$ cat src/rtl/neuron_pkg.sv
// neuron_pkg: shared widths and MAC state encoding for the neuron datapath stages.
package neuron_pkg;
    localparam int DATA_W = 8;
    localparam int ACC_W  = 16;
    typedef enum logic [1:0] {IDLE, ACCUM, DRAIN, DONE} mac_state_t;
endpackage

$ cat src/rtl/neuron_mul.sv
// neuron_mul: registered signed DATA_W x DATA_W multiplier with valid tracking.
module neuron_mul #(
    parameter int DATA_W = neuron_pkg::DATA_W
) (
    input  logic                         clk,
    input  logic                         rst_n,
    input  logic signed [DATA_W-1:0]     a_i,
    input  logic signed [DATA_W-1:0]     b_i,
    input  logic                         vld_i,
    output logic signed [2*DATA_W-1:0]   p_q,
    output logic                         p_vld_q
);
    logic signed [2*DATA_W-1:0] p_d;

    assign p_d = vld_i ? a_i * b_i : p_q;

    always_ff @(posedge clk or negedge rst_n) begin
        if (!rst_n) begin
            p_q     <= '0;
            p_vld_q <= 1'b0;
        end else begin
            p_q     <= p_d;
            p_vld_q <= vld_i;
        end
    end
endmodule

$ cat src/rtl/neuron_mac.sv
// neuron_mac: streaming signed MAC for one neuron; define NEURON_MAC_SAT_EN to
// saturate the accumulator on overflow instead of wrapping.
module neuron_mac #(
    parameter int N_INPUTS = 4,
    parameter int DATA_W   = neuron_pkg::DATA_W,
    parameter int ACC_W    = neuron_pkg::ACC_W
) (
    input  logic                     clk,
    input  logic                     rst_n,
    input  logic                     start,
    input  logic signed [DATA_W-1:0] x_in,
    input  logic signed [DATA_W-1:0] w_in,
    input  logic                     in_valid,
    output logic                     in_ready,
    output logic signed [ACC_W-1:0]  acc_out,
    output logic                     out_valid,
    input  logic                     out_ready,
    output logic                     busy,
    output logic                     ovf
);
    import neuron_pkg::*;

    mac_state_t                 state_q, state_d;
    logic [7:0]                 cnt_q, cnt_d;
    logic signed [ACC_W-1:0]    acc_q, acc_d, p_ext, sum, acc_nxt;
    logic                       ovf_q, ovf_d, ovf_now, beat, p_vld;
    logic signed [2*DATA_W-1:0] p_q;

    assign beat = in_valid && (state_q == ACCUM);

    neuron_mul #(.DATA_W(DATA_W)) u_mul (
        .clk    (clk),
        .rst_n  (rst_n),
        .a_i    (x_in),
        .b_i    (w_in),
        .vld_i  (beat),
        .p_q    (p_q),
        .p_vld_q(p_vld)
    );

    assign p_ext   = ACC_W'(p_q);
    assign sum     = acc_q + p_ext;
    assign ovf_now = (acc_q[ACC_W-1] == p_ext[ACC_W-1]) && (sum[ACC_W-1] != acc_q[ACC_W-1]);

`ifdef NEURON_MAC_SAT_EN
    localparam logic signed [ACC_W-1:0] ACC_MAX = {1'b0, {(ACC_W-1){1'b1}}};
    localparam logic signed [ACC_W-1:0] ACC_MIN = {1'b1, {(ACC_W-1){1'b0}}};
    assign acc_nxt = ovf_now ? (acc_q[ACC_W-1] ? ACC_MIN : ACC_MAX) : sum;
`else
    assign acc_nxt = sum;
`endif

    always_comb begin
        state_d   = state_q;
        cnt_d     = cnt_q;
        acc_d     = p_vld ? acc_nxt : acc_q;
        ovf_d     = ovf_q | (p_vld & ovf_now);
        in_ready  = 1'b0;
        out_valid = 1'b0;
        case (state_q)
            IDLE: if (start) begin
                state_d = ACCUM;
                cnt_d   = '0;
                acc_d   = '0;
                ovf_d   = 1'b0;
            end
            ACCUM: begin
                in_ready = 1'b1;
                if (in_valid) begin
                    cnt_d   = cnt_q + 8'd1;
                    state_d = (cnt_q == 8'(N_INPUTS - 1)) ? DRAIN : ACCUM;
                end
            end
            DRAIN: state_d = DONE;
            DONE: begin
                out_valid = 1'b1;
                state_d   = out_ready ? IDLE : DONE;
            end
            default: state_d = IDLE;
        endcase
    end

    always_ff @(posedge clk or negedge rst_n) begin
        if (!rst_n) begin
            state_q <= IDLE;
            cnt_q   <= '0;
            acc_q   <= '0;
            ovf_q   <= 1'b0;
        end else begin
            state_q <= state_d;
            cnt_q   <= cnt_d;
            acc_q   <= acc_d;
            ovf_q   <= ovf_d;
        end
    end

    assign acc_out = acc_q;
    assign busy    = state_q != IDLE;
    assign ovf     = ovf_q;
endmodule

$ cat config.mk
export PLATFORM = ihp-sg13g2
export DESIGN_NAME = neuron_mac
export DESIGN_NICKNAME = d
export VERILOG_FILES = /design/src/rtl/neuron_pkg.sv /design/src/rtl/neuron_mul.sv /design/src/rtl/neuron_mac.sv
export SDC_FILE = /design/constraint.sdc
export NUM_CORES = 1
export LEC_CHECK = 0
export BUFFER_PORTS_ARGS = -buffer_cell sg13g2_buf_1
export CAP_MARGIN = 20
export CORE_MARGIN = 20
export CORE_UTILIZATION = 40
export DETAILED_ROUTE_END_ITERATION = 6
export MAX_ROUTING_LAYER = Metal4
export PLACE_DENSITY = 0.6
export SLEW_MARGIN = 5
export SYNTH_ARGS = -nofsm -noshare
export SYNTH_HDL_FRONTEND = slang
export SYNTH_SLANG_ARGS = --single-unit
export TNS_END_PERCENT = 10
$ cat constraint.sdc
create_clock -name clk -period 3.9 [get_ports clk]
set_input_delay 0.585 -clock clk [delete_from_list [all_inputs] [get_ports clk]]
set_output_delay 0.585 -clock clk [all_outputs]
set_load 0.01 [all_outputs]
$ cat ihp-sg13g2_excerpts/config.mk
# From ihp-sg13g2/config.mk (excerpt)
# A value set with ?= is a default, which the design's own settings replace.
export DONT_USE_CELLS += \
sg13g2_lgcp_1 \
sg13g2_sighold \
sg13g2_slgcp_1 \
sg13g2_dfrbp_2
export IO_PLACER_V ?= Metal2
export IO_PLACER_H ?= Metal3
export CORE_MARGIN ?= 17.5
export PLACE_DENSITY ?= 0.65
export MIN_ROUTING_LAYER    ?= Metal2
export MAX_ROUTING_LAYER    ?= Metal5
$ cat ihp-sg13g2_excerpts/tech.lef
# From ihp-sg13g2/lef/sg13g2_tech.lef (excerpt)
LAYER Metal1
  TYPE ROUTING ;
  DIRECTION HORIZONTAL ;
  PITCH 0.42 ;
  WIDTH 0.16 ;
END Metal1
LAYER Metal2
  TYPE ROUTING ;
  DIRECTION VERTICAL ;
  PITCH 0.48 ;
  WIDTH 0.20 ;
END Metal2
LAYER Metal3
  TYPE ROUTING ;
  DIRECTION HORIZONTAL ;
  PITCH 0.42 ;
  WIDTH 0.20 ;
END Metal3
LAYER Metal4
  TYPE ROUTING ;
  DIRECTION VERTICAL ;
  PITCH 0.48 ;
  WIDTH 0.20 ;
END Metal4
LAYER Metal5
  TYPE ROUTING ;
  DIRECTION HORIZONTAL ;
  PITCH 0.42 ;
  WIDTH 0.20 ;
END Metal5
# From ihp-sg13g2/lef/sg13g2_stdcell.lef (excerpt)
SITE CoreSite
  CLASS CORE ;
  SIZE 0.48 BY 3.78 ;
END CoreSite
$ cat ihp-sg13g2_excerpts/setRC.tcl
# From ihp-sg13g2/setRC.tcl (excerpt)
# Resistance in kohm and capacitance in pF, per um of wire. Final timing uses extracted values instead.
set_layer_rc -layer Metal2 -resistance 2.53519E-03 -capacitance 1.69121E-04
set_layer_rc -layer Metal3 -resistance 1.54329E-03 -capacitance 1.82832E-04
set_layer_rc -layer Metal4 -resistance 6.31424E-04 -capacitance 1.66454E-04
set_layer_rc -layer Metal5 -resistance 6.84051E-04 -capacitance 8.57431E-05
set_wire_rc -signal -resistance 2.07259E-03 -capacitance 1.73072E-04
set_wire_rc -clock -resistance 2.48603E-03 -capacitance 1.44812E-04
$ cat ihp-sg13g2_excerpts/cells.lib
/* Excerpt of the cell library that the flow read, with its values unchanged. It holds, for a
   selection of cell families, the type with the most instances after synthesis (run 1). It also
   covers part of the worst setup path after layout (run 1). Delay tables are given for some arcs of
   that path, cut to the rows and columns near its slews and loads. Of an arc's conditions, only
   those that set its delay on the path are kept. Other cells, attributes and tables are omitted. */
/* ihp-sg13g2/lib/sg13g2_stdcell_typ_1p20V_25C.lib */
library (sg13g2_stdcell_typ_1p20V_25C) {
  delay_model : table_lookup;
  capacitive_load_unit (1,pf);
  leakage_power_unit : "1pW";
  time_unit : "1ns";
  voltage_unit : "1V";
  nom_temperature : 25;
  nom_voltage : 1.2;
  operating_conditions (sg13g2_stdcell_typ_1p20V_25C) {
    process : 1;
    temperature : 25;
    voltage : 1.2;
  }
  lu_table_template (TIMING_DELAY_7x7ds1) {
    variable_1 : input_net_transition;
    variable_2 : total_output_net_capacitance;
  }
  cell (sg13g2_a21oi_1) {
    area : 9.072;
    cell_leakage_power : 114.477;
    pin (Y) {
      direction : "output";
      function : "!((A1*A2)+B1)";
    }
    pin (A1) {
      direction : "input";
      capacitance : 0.00301392;
    }
    pin (A2) {
      direction : "input";
      capacitance : 0.00304949;
    }
    pin (B1) {
      direction : "input";
      capacitance : 0.00287829;
    }
  }
  cell (sg13g2_a21oi_2) {
    area : 14.5152;
    pin (Y) {
      direction : "output";
      function : "!((A1*A2)+B1)";
      timing () {
        related_pin : "A2";
        timing_sense : negative_unate;
        timing_type : combinational;
        cell_fall (TIMING_DELAY_7x7ds1) {
          index_1 ("0.0966, 0.174, 0.3294");
          index_2 ("0.001, 0.0468");
          values ( \
            "0.0687005, 0.175312", \
            "0.0866366, 0.20758", \
            "0.11129, 0.26087" \
          );
        }
      }
    }
    pin (A1) {
      direction : "input";
      capacitance : 0.00581304;
    }
    pin (A2) {
      direction : "input";
      capacitance : 0.00608028;
    }
    pin (B1) {
      direction : "input";
      capacitance : 0.00564011;
    }
  }
  cell (sg13g2_nand2_1) {
    area : 7.2576;
    cell_leakage_power : 81.2456;
    pin (Y) {
      direction : "output";
      function : "!(A*B)";
    }
    pin (A) {
      direction : "input";
      capacitance : 0.00288593;
    }
    pin (B) {
      direction : "input";
      capacitance : 0.00297812;
    }
  }
  cell (sg13g2_nand3_1) {
    area : 9.072;
    pin (Y) {
      direction : "output";
      function : "!(A*B*C)";
      timing () {
        related_pin : "B";
        timing_sense : negative_unate;
        timing_type : combinational;
        cell_fall (TIMING_DELAY_7x7ds1) {
          index_1 ("0.0966, 0.174");
          index_2 ("0.001, 0.0234");
          values ( \
            "0.0793009, 0.223065", \
            "0.0964369, 0.254611" \
          );
        }
      }
    }
    pin (A) {
      direction : "input";
      capacitance : 0.00287977;
    }
    pin (B) {
      direction : "input";
      capacitance : 0.00300949;
    }
    pin (C) {
      direction : "input";
      capacitance : 0.00297917;
    }
  }
  cell (sg13g2_nor2_1) {
    area : 7.2576;
    cell_leakage_power : 82.9235;
    pin (Y) {
      direction : "output";
      function : "!(A+B)";
    }
    pin (A) {
      direction : "input";
      capacitance : 0.00304068;
    }
    pin (B) {
      direction : "input";
      capacitance : 0.00291906;
    }
  }
  cell (sg13g2_nor2b_1) {
    area : 9.072;
    pin (Y) {
      direction : "output";
      function : "!(A+!B_N)";
      timing () {
        related_pin : "B_N";
        timing_sense : positive_unate;
        timing_type : combinational;
        cell_rise (TIMING_DELAY_7x7ds1) {
          index_1 ("0.174, 0.3294");
          index_2 ("0.001, 0.0234, 0.039");
          values ( \
            "0.126989, 0.258726, 0.348764", \
            "0.15766, 0.290193, 0.380441" \
          );
        }
      }
    }
    pin (A) {
      direction : "input";
      capacitance : 0.00292348;
    }
    pin (B_N) {
      direction : "input";
      capacitance : 0.00226593;
    }
  }
  cell (sg13g2_o21ai_1) {
    area : 9.072;
    cell_leakage_power : 126.64;
    pin (Y) {
      direction : "output";
      function : "!((A1+A2)*B1)";
      timing () {
        related_pin : "A2";
        timing_sense : negative_unate;
        timing_type : combinational;
        cell_rise (TIMING_DELAY_7x7ds1) {
          index_1 ("0.0186, 0.0966");
          index_2 ("0.001, 0.0234");
          values ( \
            "0.0584838, 0.216364", \
            "0.0878974, 0.251992" \
          );
        }
      }
    }
    pin (A1) {
      direction : "input";
      capacitance : 0.00337155;
    }
    pin (A2) {
      direction : "input";
      capacitance : 0.0033406;
    }
    pin (B1) {
      direction : "input";
      capacitance : 0.00320963;
    }
  }
  cell (sg13g2_or4_1) {
    area : 14.5152;
    pin (X) {
      direction : "output";
      function : "(A+B+C+D)";
      timing () {
        related_pin : "A";
        timing_sense : positive_unate;
        timing_type : combinational;
        cell_fall (TIMING_DELAY_7x7ds1) {
          index_1 ("0.0186, 0.0966");
          index_2 ("0.001, 0.0234, 0.039");
          values ( \
            "0.186325, 0.273292, 0.314355", \
            "0.21251, 0.299456, 0.341238" \
          );
        }
      }
    }
    pin (A) {
      direction : "input";
      capacitance : 0.00258785;
    }
    pin (B) {
      direction : "input";
      capacitance : 0.00249715;
    }
    pin (C) {
      direction : "input";
      capacitance : 0.00246439;
    }
    pin (D) {
      direction : "input";
      capacitance : 0.00238229;
    }
  }
  cell (sg13g2_xnor2_1) {
    area : 14.5152;
    cell_leakage_power : 194.767;
    pin (Y) {
      direction : "output";
      function : "!(A^B)";
      timing () {
        related_pin : "A";
        timing_sense : positive_unate;
        timing_type : combinational;
        when : "B";
        cell_fall (TIMING_DELAY_7x7ds1) {
          index_1 ("0.0186, 0.0966, 0.174");
          index_2 ("0.001, 0.0234");
          values ( \
            "0.071193, 0.16795", \
            "0.106734, 0.203694", \
            "0.130174, 0.227612" \
          );
        }
      }
    }
    pin (A) {
      direction : "input";
      capacitance : 0.00562179;
    }
    pin (B) {
      direction : "input";
      capacitance : 0.00508831;
    }
  }
}
* Word level (Yosys, flattened, before mapping)
Index checks and enable logic that the tools add are counted.
** Word-level totals
- Register bits after elaboration :: 44
- Input port bits :: 21
- Output and inout bits :: 20
- Word-level logic and storage cells :: 41
** Cells by class
- Add/sub/neg operators :: 2
- Multiply operators :: 1
- Equal/unequal tests :: 8
- Multiplexer cells :: 15
- Bitwise gates (word level) :: 2
- Reduce and logical (&&, ||, !) cells :: 7
** Operators with widths (number)
- 16-bit 2-to-1 mux :: 3
- 16-bit adder :: 1
- 8-bit by 8-bit multiplier with 16-bit output :: 1
- 8-bit 2-to-1 mux :: 2
- 8-bit one-hot mux with 2 select lines :: 1
- 8-bit by 1-bit adder with 8-bit output (second input constant) :: 1
- 8-bit by 2-bit == test with 1-bit output (second input constant) :: 1
- 2-bit 2-to-1 mux :: 4
- 2-bit one-hot mux with 4 select lines :: 1
- 2-bit == test (second input constant) :: 2
- 1-bit 2-to-1 mux :: 4
- 2-bit != test (second input constant) :: 2
- 2-bit nonzero test :: 2
- 3-bit AND reduction :: 1
- 2-bit by 1-bit == test with 1-bit output (second input constant) :: 1
- 1-bit logical AND :: 2
- 2-bit zero test :: 1
- 2-bit AND reduction :: 1
- 1-bit bitwise AND :: 1
- 1-bit == test :: 1
- 1-bit != test :: 1
- 1-bit OR :: 1

* Depth between registers and ports, before layout
Gate-level depths: netlist (run 1).
- Depth after elaboration :: 7
- Depth in mapped cells :: 21

* Cells and area by module
Synthesis (run 1) repeated with hierarchy kept, for this count alone.
** Second synthesis, totals
- Cell total of the unflattened synthesis :: 879
- Area total of the unflattened synthesis :: 10894.5 um^2
** By module, submodules not included
- neuron_mul :: times used 1, cells each 642, area each 7534.4 um^2, sequential area each 832.8 um^2
- neuron_mac :: times used 1, cells each 237, area each 3360.0 um^2, sequential area each 1322.7 um^2

* Least setup slack after synthesis (run 1)
Ideal clock, no wire load.
- Path kind :: input port to flip-flop
- Start :: input w_in[0]
- End :: register u_mul.p_q[14]
- Data arrival time :: 2750 ps
- Slack :: 1023 ps
- Cell stages on the path :: 18
- Path buffers :: 4
- Path through :: buf_2 > buf_2 > buf_1 > a221oi_1 > xnor2_1 > xnor2_1 > xnor2_1 > mux2_1 > a221oi_1 > or4_1 > o21ai_1 > a21oi_2 > o21ai_1 > buf_4 > a221oi_1 > o21ai_1 > a221oi_1 > o21ai_1
** On the way
- Longest elaborated chain between the ends :: 1
** RTL lines
- start, declared :: line neuron_mac.sv:12 : input logic signed [DATA_W-1:0] w_in,
- 8-bit by 8-bit multiplier with 16-bit output :: line neuron_mul.sv:15 : assign p_d = vld_i ? a_i * b_i : p_q;
- end signal, assigned :: line neuron_mul.sv:22 : p_q <= p_d;
- end, declared :: line neuron_mul.sv:10 : output logic signed [2*DATA_W-1:0] p_q,
No other way between the ends.
A chain may end at the register's enable or synchronous reset.

* Worst setup path after layout (run 1)
- Start :: input w_in[7]
- End :: register u_mul.p_q[14]
Same word-level chain as after synthesis.

* The excerpt's cells in the synthesized netlist (run 1)
** Instances and area
- nand2_1 :: number 142, total area 1030.6 um^2
- xnor2_1 :: number 94, total area 1364.4 um^2
- o21ai_1 :: number 91, total area 825.6 um^2
- nor2_1 :: number 83, total area 602.4 um^2
- a21oi_1 :: number 53, total area 480.8 um^2
- nand3_1 :: number 22, total area 199.6 um^2
- nor2b_1 :: number 12, total area 108.9 um^2
- or4_1 :: number 2, total area 29.0 um^2
- a21oi_2 :: number 1, total area 14.5 um^2
- other types (22) :: number 349, total area 5393.3 um^2
- all cells :: number 849, total area 10049.0 um^2

* Cell delays on the worst setup path of the routed design (run 1)
Extracted parasitics: loads include the wires, and delays are computed at the effective capacitance, not at the whole load.
** Launch
- Path kind :: input port to flip-flop
- Arrival at the input port :: 0.5850 ns
** Arcs
- buf_1 :: pins A to X, transitions rise to rise, input wire delay 0.0000 ns, slew at the input 0.0001 ns, fanout 7, load 0.0319 pF, cell delay 0.1307 ns
- buf_1 :: pins A to X, transitions rise to rise, input wire delay 0.0004 ns, slew at the input 0.1357 ns, fanout 8, load 0.0333 pF, cell delay 0.1876 ns
- buf_1 :: pins A to X, transitions rise to rise, input wire delay 0.0003 ns, slew at the input 0.1416 ns, fanout 8, load 0.0415 pF, cell delay 0.2121 ns
- nor2b_1 :: pins B_N to Y, transitions rise to rise, input wire delay 0.0003 ns, slew at the input 0.1743 ns, fanout 3, load 0.0114 pF, cell delay 0.1884 ns
- o21ai_1 :: pins A2 to Y, transitions rise to fall, input wire delay 0.0000 ns, slew at the input 0.1147 ns, fanout 1, load 0.0048 pF, cell delay 0.0844 ns
- a22oi_1 :: pins A2 to Y, transitions fall to rise, input wire delay 0.0000 ns, slew at the input 0.0605 ns, fanout 2, load 0.0072 pF, cell delay 0.1144 ns
- nand3_1 :: pins B to Y, transitions rise to fall, input wire delay 0.0001 ns, slew at the input 0.1014 ns, fanout 5, load 0.0198 pF, cell delay 0.2018 ns
- and2_1 :: pins B to X, transitions fall to fall, input wire delay 0.0002 ns, slew at the input 0.1995 ns, fanout 4, load 0.0198 pF, cell delay 0.1762 ns
- xnor2_1 :: pins A to Y, transitions fall to fall, input wire delay 0.0002 ns, slew at the input 0.0731 ns, fanout 1, load 0.0036 pF, cell delay 0.1073 ns
- a21oi_1 :: pins A1 to Y, transitions fall to rise, input wire delay 0.0000 ns, slew at the input 0.0471 ns, fanout 4, load 0.0157 pF, cell delay 0.1442 ns
- a21oi_1 :: pins B1 to Y, transitions rise to fall, input wire delay 0.0001 ns, slew at the input 0.1572 ns, fanout 2, load 0.0063 pF, cell delay 0.0755 ns
- or4_1 :: pins A to X, transitions fall to fall, input wire delay 0.0000 ns, slew at the input 0.0682 ns, fanout 2, load 0.0075 pF, cell delay 0.2282 ns
- o21ai_1 :: pins B1 to Y, transitions fall to rise, input wire delay 0.0000 ns, slew at the input 0.0545 ns, fanout 3, load 0.0144 pF, cell delay 0.0892 ns
- a21oi_2 :: pins A2 to Y, transitions rise to fall, input wire delay 0.0001 ns, slew at the input 0.1740 ns, fanout 2, load 0.0083 pF, cell delay 0.1058 ns
- o21ai_1 :: pins A2 to Y, transitions fall to rise, input wire delay 0.0001 ns, slew at the input 0.0712 ns, fanout 6, load 0.0226 pF, cell delay 0.2344 ns
- a21oi_1 :: pins A2 to Y, transitions rise to fall, input wire delay 0.0002 ns, slew at the input 0.2542 ns, fanout 2, load 0.0076 pF, cell delay 0.1434 ns
- o21ai_1 :: pins A2 to Y, transitions fall to rise, input wire delay 0.0000 ns, slew at the input 0.0884 ns, fanout 2, load 0.0079 pF, cell delay 0.1354 ns
- a221oi_1 :: pins A1 to Y, transitions rise to fall, input wire delay 0.0001 ns, slew at the input 0.1170 ns, fanout 1, load 0.0041 pF, cell delay 0.1092 ns
- o21ai_1 :: pins A2 to Y, transitions fall to rise, input wire delay 0.0000 ns, slew at the input 0.0866 ns, fanout 1, load 0.0016 pF, cell delay 0.0882 ns
** At the end point
- Data arrival time :: 3.3440 ns
- Data required time :: 3.9410 ns
- Slack :: 0.5970 ns

==> run metrics, run 1 <==
hold_buf cts 0; setup_tns 0 ps; DIE WIDTH roughly 200 um; Startpoint Class input port; area grow syn2layout 3.02%; Tcrit/Tclk final 84.7%; Synth cell types 31; Final HPWL DP about 14 mm; post_cts resized 0; H-tree depth 3; critical path arrival approximately 3300 ps; Metal2 WL roughly 8 mm; final setup vio count 0; VDD IR-drop max roughly 0.0068 V; total power ~2600 uW; core area around 0.024 sq mm; Leakage 0.915 uW; io pins 41; initial antenna violation count 0; Comb pwr share roughly half; Residual DRC 0; max-cap violations 0; Avg Inst Size Synth 11.8 sq um; post-layout instance area just over 0.01 sq mm; Crit Path Max Fanout 8; Sw Ratio a little over a third; final number of max-transition violations 0; register area share after synthesis approximately 21%; WL/cell 19.2 um; Metal3 WL post-DR 8.60 mm; Final GP Congestion a little over 0.6; Final min period 3300 ps; syn nets 870; worst slew pin tran roughly 400 ps; Routed Antenna Nets 0; Mapped Cells roughly 850; Worst Path Required 3940 ps; via count 5313; CP endpoint kind flop; vias in the first global route around 5300; Flop pwr share 39.7%; share of cells above drive strength 1 about 1.5%; relative slew slack 84.0%; Yosys warnings 1; Die ar. ~0.039 sq mm; Cells after DPL slightly below 900; IO buf count 40; clock share of power a little over a tenth; CTS Buf Count 9; final setup skew 1.44 ps; WL Metal4 418 um; total wire length about 17 mm; fmax between 300 and 400 MHz; DRT Pass-1 Iters 4; first-pass GRT wire length 28.5 mm; Pint roughly 1700 uW; R2R setup slack 1650 ps; Post-Syn Area 0.0100 sq mm; Net Switching roughly 950 uW; routed vias/inst between 5 and 6; pins over their fanout limit 0; Setup CP Type input port to flop; RSZ-0062 raised after global routing false; Min-Delay Path Class flop to flop; Yosys reg bits 44; Well Taps 0; Fillers between 1500 and 2000; Die Ht approximately 200 um; Non-Filler Instances ~890; setup bufs post-CTS 0; multi-input logic area a little over 0.007 sq mm; P per Cell Area between 200 and 300 mW/mm^2; pin count of the biggest net entering global routing 9; overall overflow remaining after global route 0; CTS Buffer Depth 2; register area roughly 0.0022 sq mm; nets@finish 910; n_diodes 0; clock slew at reported path FFs around 30 ps; Clock Latency Late Sink roughly 170 ps; clk root buf buf_8; instance area at placement ~0.010 sq mm; status complete, no violations; Fin. Hold Viols 0; gr usage total 8.11%; CTS tree built; clock sinks 44; # rows ~40; initial core utilization 41.1%; starting DRC count in detailed routing 217
worst paths after layout:
check,start,to,depth (start not counted)
hold reg to reg,ovf,ovf,2
setup reg to reg,acc_out[0],acc_out[15],16
hold / removal,ovf,ovf,2
min in group asynchronous,rst_n,acc_out[5],1
max in group asynchronous,rst_n,cnt_q[3],5
setup / recovery,w_in[7],u_mul.p_q[14],19
stage by stage:
| stage | setup WS (ps) | hold WS (ps) | util (%) |
|---|---|---|---|
| final | 597 | 281 | 42.3 |
| after global routing | 291 | 325 | 42.3 |
| after CTS | 597 | 284 | 42.3 |
| after detailed placement | 417 | 277 | 41.3 |
| after global placement | 482 | 281 | 41.3 |
| after floorplan | 1020 | 273 | - |
registers in the layout, indices dropped and copies added (netlist names):
| register | flops |
|---|---|
| acc_out | 16 |
| u_mul.p_q | 16 |
| cnt_q | 8 |
| state_q | 2 |
| ovf | 1 |
| u_mul.p_vld_q | 1 |
per-layer routing:
metal   track usage [%]  part of all wire, %
Metal2             13.0                   47
Metal3             10.6                   50
Metal4                0                  2.4
Metal5                -                    0
cell usage after synthesis, drive strengths merged:
library cell / n / share of area, %
nand2: 143 / 10
xnor2: 94 / 14
o21ai: 91 / 8.2
nor2: 83 / 6.0
buf: 63 / 6.0
a21oi: 54 / 4.9
dfrbpq: 44 / 21
xor2: 44 / 6.4
and2: 32 / 2.9
inv: 30 / 1.6
a22oi: 25 / 2.7
nand3: 22 / 2.0
nand2b: 17 / 1.5
a221oi: 16 / 2.3
a21o: 15 / 1.9
or2: 15 / 1.4
nor3: 14 / 1.3
nand4: 12 / 1.3
nor2b: 12 / 1.1
mux2: 6 / 1.1
nand3b: 5 / 0.63
nor4: 5 / 0.54
or3: 4 / 0.51
or4: 2 / 0.29
and3: 1 / 0.13
critical path: stages:
cell and delay [ps]:
buf_1 130, buf_1 190, buf_1 210, nor2b_1 190, o21ai_1 80, a22oi_1 110, nand3_1 200, and2_1 180
xnor2_1 110, a21oi_1 140, a21oi_1 80, or4_1 230, o21ai_1 90, a21oi_2 110, o21ai_1 230, a21oi_1 140
o21ai_1 140, a221oi_1 110, o21ai_1 90
power groups by stage:
stage	clock network (uW)	registers, uW	logic, uW
after floorplan	0	1030	1120
after CTS	287	1060	1320
after global placement	0	1060	1310
after detailed placement	0	1060	1320
final	282	1050	1310
after global routing	301	1080	1480
cell families (layout without fill, tap and decap cells):
kind of cell	Yosys count	after routing	share of synthesized area, %
multiplexers	6	6	1.08
flip-flops	44	44	21.4
XOR/XNOR	138	138	19.9
buffers and inverters	93	135	7.60
AND/OR/NAND/NOR	367	367	29.9
AO/OA/AOI/OAI	201	201	20.1
layout make-up:
type / count / share of cell area [%]
multi-input combinational: 712 / 68.9
clock buffer: 9 / 2.05
timing repair buffer: 92 / 6.47
clock inverter: 4 / 0.210
inverter: 30 / 1.58
sequential: 44 / 20.8
cell usage in the layout, fill, tap and decap left out, types with 2 or more instances in the layout:
cell type	n
nand2_1	142
or4_1	2
mux2_1	6
nand4_1	12
nand3_1	22
buf_1	91
xnor2_1	94
nor4_1	5
or2_1	15
or3_1	4
o21ai_1	91
nor2b_1	12
buf_8	9
nand3b_1	5
inv_1	34
nor3_1	14
xor2_1	44
nor2_1	83
nand2b_1	17
a21oi_1	53
a221oi_1	16
dfrbpq_1	44
and2_1	32
a21o_1	14
a22oi_1	25
No activity file was read; power rests on OpenSTA's default activity.
==> run 2, diff against run 1 <==
--- a/config.mk
+++ b/config.mk
@@ -5,6 +5,7 @@
 export SDC_FILE = /design/constraint.sdc
 export NUM_CORES = 1
 export LEC_CHECK = 0
+export ABC_AREA = 1
 export BUFFER_PORTS_ARGS = -buffer_cell sg13g2_buf_1
 export CAP_MARGIN = 20
 export CORE_MARGIN = 20
==> constraint.sdc (replaced) <==
create_clock -name clk -period 3.05 [get_ports clk]
set_input_delay 0.4575 -clock clk [delete_from_list [all_inputs] [get_ports clk]]
set_output_delay 0.4575 -clock clk [all_outputs]
set_load 0.01 [all_outputs]
==> run metrics, run 2 <==
status complete, no violations; Leakage 0.828 uW (-9.4%); Synth cell types 29 (-6.5%); WL/cell 17.0 um (-11%); routed vias/inst 5.39 (-9.7%); H-tree depth 3 (unchanged); share of cells above drive strength 1 6.52% (+5.1 points); Final HPWL DP 12.4 mm (-13%); fmax 374 MHz; P per Cell Area 368 mW/mm^2 (+44%); starting DRC count in detailed routing 114 (-47%); CTS Buffer Depth 2 (unchanged); Worst Path Required 3100 ps (-840 ps); IO buf count 40 (unchanged); critical path arrival 2730 ps (-610 ps); VDD IR-drop max 0.00925 V (+35%); pin count of the biggest net entering global routing 9 (unchanged); Synth area leader dfrbpq_1; Well Taps 0 (unchanged); Avg Inst Size Synth 11.5 sq um (-2.7%); CTS tree built; vias in the first global route 4700 (-11%); DRT Pass-1 Iters 4 (unchanged); post_cts resized 0 (unchanged); clock sinks 44 (unchanged); Post-Syn Area 0.00909 sq mm (-9.6%); Fin. Hold Viols 0 (unchanged); Synth top area share 23.7% (+2.3 points); worst slew pin tran 284 ps (-117 ps); initial core utilization 41.0% (about the same); Crit Path Max Fanout 8 (unchanged); register area share after synthesis 23.7% (+2.3 points); first-pass GRT wire length 24.4 mm (-14%); Mapped Cells 789 (-7.1%); Yosys reg bits 44 (unchanged); worst hold start ovf; setup bufs post-CTS 0 (unchanged); R2R Path End acc_out[15]; register area 0.00216 sq mm (unchanged); final setup vio count 0 (unchanged); Startpoint Class input port; relative slew slack 88.7% (+4.7 points); Routed Antenna Nets 0 (unchanged); multi-input logic area 0.00592 sq mm (-17%); DIE WIDTH 191 um (-3.9%); CTS Buf Count 9 (unchanged); Setup CP Type input port to flop; Die Ht 191 um (-3.9%); Hold EP ovf; initial antenna violation count 0 (unchanged); area grow syn2layout 3.21%; CP endpoint kind flop; Cells after DPL 831 (-5.4%); Clock Latency Late Sink 170 ps (about the same); r2r startpoint acc_out[1]; R2R setup slack 760 ps (-890 ps); gr usage total 7.62% (-0.49 points); total wire length 14.4 mm (-16%); n_diodes 0 (unchanged); Min-Delay Path Class flop to flop; # rows 39 (-4.9%); pins over their fanout limit 0 (unchanged); Residual DRC 0 (unchanged); hold_buf cts 0 (unchanged); Non-Filler Instances 844 (-5.3%); clock slew at reported path FFs 30 ps (about the same); Yosys warnings 1 (unchanged); most common cell after layout, fill and taps aside nand2_1; clk root buf buf_8; Synth area leaders dfrbpq_1 (24%), xnor2_1 (13%), nand2_1 (12%), nor2_1 (7.2%), inv_1 (5.6%); Tcrit/Tclk final 87.6%; Die ar. 0.0364 sq mm (-7.7%); worst r2r path cells 24 (+8); io pins 41 (unchanged); final number of max-transition violations 0 (unchanged); Final GP Congestion 0.625 (+0.66%); via count 4546 (-14%); Final min period between 2000 and 3000 ps; overall overflow remaining after global route 0 (unchanged); syn nets 810 (-6.9%); RSZ-0062 raised after global routing false; Primary FF master, synth dfrbpq_1; commonest cells after routing, fill and taps aside nand2_1 (147), inv_1 (98), nor2_1 (90); most common cell in the netlist nand2_1; nets@finish 863 (-5.2%); final setup skew 2.87 ps (+1.43 ps); hold depth 2 (unchanged); core area 0.0221 sq mm (-9.5%); most frequent cells after synthesis nand2_1 (147), inv_1 (94), nor2_1 (90), xnor2_1 (79); max-cap violations 0 (unchanged); Fillers 1453 (-8.9%); setup_tns 0 ps (unchanged)
-- run 2: cell count changes in the layout (fill, tap and decap cells not counted), moves of 10 or more --
cell | before | now
and2_1 | 32 | 6
a221oi_1 | 16 | 4
inv_1 | 34 | 98
buf_1 | 91 | 65
o21ai_1 | 91 | 40
xnor2_1 | 94 | 79
nand2_2 | 1 | 26
nand4_1 | 12 | 0
a22oi_1 | 25 | 7
or2_1 | 15 | 5
nand3_1 | 22 | 52
-- run 2: critical path, stage by stage --
cell and delay [ps]:
buf_1 170, buf_1 140, nand2_2 80, xnor2_1 130, xnor2_1 170, xor2_1 210, xor2_1 200, nand3_1 110
nand3b_1 80, nand2_1 80, nand2_1 50, nand2_2 50, nor2b_1 70, o21ai_1 120, nand2_2 50, nand3_1 90
nand3_1 80, nand2_2 70, nand2_2 40, nand2_2 60, nand2_2 40, nand2_2 50, nand2_2 30, nand3_1 80
nand2_2 40
-- run 2: kinds of logic after synthesis --
family,Yosys count,share of synthesized area (%)
AO/OA/AOI/OAI,111,11.8
XOR/XNOR,114,18.2
buffers and inverters,128,11.1
flip-flops,44,23.7
AND/OR/NAND/NOR,392,35.1
-- run 2: area by class of cell --
type / count / area share, %
Clock buffer: 9 / 2.26
Clock inverter: 4 / 0.232
Inverter: 104 / 6.27
Multi-Input combinational cell: 617 / 63.1
Sequential cell: 44 / 23.0
Timing Repair Buffer: 66 / 5.13
-- run 2: worst max-delay path by stage --
stage / from / to / slack, ps / cells past startpoint
floorplan: x_in[7] / u_mul.p_q[14] / 640 / 21
global route: w_in[0] / u_mul.p_q[14] / 110 / 25
global placement: w_in[0] / u_mul.p_q[14] / 190 / 24
detailed placement: w_in[0] / u_mul.p_q[14] / 210 / 24
finish: w_in[0] / u_mul.p_q[14] / 380 / 25
CTS: w_in[0] / u_mul.p_q[14] / 390 / 25
-- run 2: per-layer routing --
metal,wire length [um],up-vias,GRT usage [%]
Metal4,238,0,0
Metal3,7030,33,9.96
Metal5,0,-,-
Metal2,7090,1904,12.2
Metal1,-,2609,-
-- run 2: per-stage QoR --
stage                     total power, uW  util (%)  instance area (sq um)  setup slack (ps)  hold WS [ps]
after global routing                 3800      42.4                   9380               108           315
after global placement               3100      41.3                   9150               191           292
after floorplan                      2790         -                   9090               639           276
after CTS                            3490      42.4                   9380               391           305
final                                3450      42.4                   9380               379           301
after detailed placement             3120      41.3                   9150               208           297
-- run 2: power breakdown --
group	internal [uW]	switching, uW	total (uW)
logic	786	1020	1810
registers	1150	129	1280
clock network	220	137	358
total	2160	1290	3450
==> run 3, diff against run 2 <==
==> constraint.sdc (replaced) <==
create_clock -name clk -period 2.8 [get_ports clk]
set_input_delay 0.42 -clock clk [delete_from_list [all_inputs] [get_ports clk]]
set_output_delay 0.42 -clock clk [all_outputs]
set_load 0.01 [all_outputs]
==> run metrics, run 3 (synthesis results as in run 2) <==
P per Cell Area 397 mW/mm^2 (+7.9%); critical path depth in cells 22 (-12%); clk root buf buf_8; CP max stage cell xor2_1; n_diodes 0 (unchanged); Leakage 0.816 uW (-1.5%); most frequent CP cell xnor2_1; CP max stage delay 190 ps (-20 ps); Setup CP Type input port to flop; post-layout instance area 0.00949 sq mm (+1.2%); nets@finish 876 (+1.5%); initial antenna violation count 0 (unchanged); setup slack after layout 283 ps (-95.9 ps); total wire length 14.3 mm (-0.63%); RSZ-0062 raised after global routing false; R2R setup slack 520 ps (-240 ps); pins over their fanout limit 0 (unchanged); hold depth 2 (unchanged); hold_buf cts 0 (unchanged); crit path launch w_in[7]; initial core utilization 41.0% (unchanged); Top delay family on crit path XOR/XNOR gates; Core Util, Final 42.9% (+0.52 points); Well Taps 0 (unchanged); Tcrit/Tclk final around 90%; final number of max-transition violations 0 (unchanged); io pins 41 (unchanged); Startpoint Class input port; Final min period ~2500 ps; routed vias/inst 5.48 (+1.8%); share of cells above drive strength 1 7.58% (+1.1 points); area grow syn2layout 4.47%; VDD IR-drop max 0.00498 V (-46%); fmax around 400 MHz; most common cell after layout, fill and taps aside nand2_1; Fin. Hold Viols 0 (unchanged); Residual DRC 0 (unchanged); first-pass GRT wire length 23.9 mm (-1.8%); Die ar. 0.0364 sq mm (unchanged); setup_tns 0 ps (unchanged); CTS Buffer Depth 2 (unchanged); instance area at placement 0.00921 sq mm (+0.73%); via count 4697 (+3.3%); # rows 39 (unchanged); final setup skew 2.63 ps (-0.242 ps); Clock Latency Late Sink 170 ps (about the same); commonest cells after routing, fill and taps aside nand2_1 (146), inv_1 (98), nor2_1 (90); Final GP Congestion 0.616 (-1.5%); clock slew at reported path FFs 30 ps (about the same); DRT Pass-1 Iters 4 (unchanged); Die Ht 191 um (unchanged); CP endpoint kind flop; final setup vio count 0 (unchanged); gr usage total 7.45% (-0.17 points); critical path arrival 2570 ps (-160 ps); R2R Path End acc_out[15]; Crit Path Max Fanout 8 (unchanged); r2r startpoint acc_out[1]; H-tree depth 3 (unchanged); Bufs and invs on worst path 3 (+1); worst slew pin tran 292 ps (+7.85 ps); DIE WIDTH 191 um (unchanged); overall overflow remaining after global route 0 (unchanged); Fillers 1474 (+1.4%); Final HPWL DP 12.3 mm (-0.61%); IO buf count 40 (unchanged); crit path to u_mul.p_q[14]; WL/cell 16.7 um (-2.1%); max-cap violations 0 (unchanged); crit-path cells buf_1 > inv_4 > nor2_1 > xnor2_1 > xnor2_1 > xnor2_1 > buf_1 > nand2_1 > o21ai_1 > xor2_1 > xnor2_1 > xor2_1 > xnor2_1 > or2_1 > nand2_1 > nor2_1 > nand2_2 > nand2_2 > nand2_2 > nand3_1 > nand3_1 > nand2_2; CTS tree built; clock sinks 44 (unchanged); vias in the first global route 4654 (-0.98%); Routed Antenna Nets 0 (unchanged); Min-Delay Path Class flop to flop; status complete, no violations; Worst Path Required 2860 ps (-240 ps); CTS Buf Count 9 (unchanged); worst r2r path cells 23 (-4.2%); core area 0.0221 sq mm (unchanged); relative slew slack 88.4% (-0.31 points); pre-CTS setup slack 68.6 ps (-139 ps); starting DRC count in detailed routing 156 (+37%); pin count of the biggest net entering global routing 9 (unchanged)
-- run 3: cell count changes in the layout (fill, tap and decap cells not counted), sizes merged --
cell	previous run	this run
buf	75	88
-- run 3: cell type report --
type | count | area, sq um | area share (%)
sequential | 44 | 2160 | 22.7
clock buffer | 9 | 212 | 2.24
multi-input combinational | 617 | 5930 | 62.4
inverter | 104 | 588 | 6.19
clock inverter | 4 | 21.8 | 0.229
timing repair buffer | 79 | 591 | 6.23
-- run 3: power breakdown --
group          internal, uW  switching [uW]
clock                   240             147
sequential             1250             140
combinational           864            1120
total                  2360            1410
-- run 3: worst min path at each step --
| stage | slack, ps | start | to |
|---|---|---|---|
| CTS | 310 | ovf | ovf |
| detailed placement | 300 | cnt_q[2] | cnt_q[2] |
| floorplan | 280 | cnt_q[2] | cnt_q[2] |
| global route | 320 | ovf | ovf |
| global placement | 300 | ovf | ovf |
| finish | 300 | acc_out[0] | acc_out[0] |
-- run 3: worst reg2reg max path, delay by kind of cell, from the launching register on --
family                    cells  stage delay (ps)
AOI/OAI and AO/OA             5              640
DFF                           1              200
and+or+nand+nor              16             1070
xor gates and xnor gates      2              240
-- run 3: what timing repair did --
item,CTS,global route
endpoints found under the hold margin,0,0
endpoints found under the setup margin,0,2
setup buffers,0,4
resized for setup,0,9
-- run 3: metrics by stage --
stage | cells | total power [uW] | hold slack, ps
2_1_floorplan | 789 | 3040 | 276
3_3_place_gp | 840 | 3380 | 295
3_5_place_dp | 840 | 3390 | 295
4_1_cts | 853 | 3790 | 308
5_1_grt | 857 | 4120 | 317
6_report | 857 | 3770 | 301
-- run 3: metal layers --
| metal | wire length (um) | up-vias | GRT usage, % | share of wire (%) |
|---|---|---|---|---|
| Metal4 | 263 | 0 | 0 | 1.8 |
| Metal5 | 0 | - | - | 0 |
| Metal1 | - | 2631 | - | - |
| Metal3 | 6990 | 40 | 9.63 | 49 |
| Metal2 | 7020 | 2026 | 12.1 | 49 |
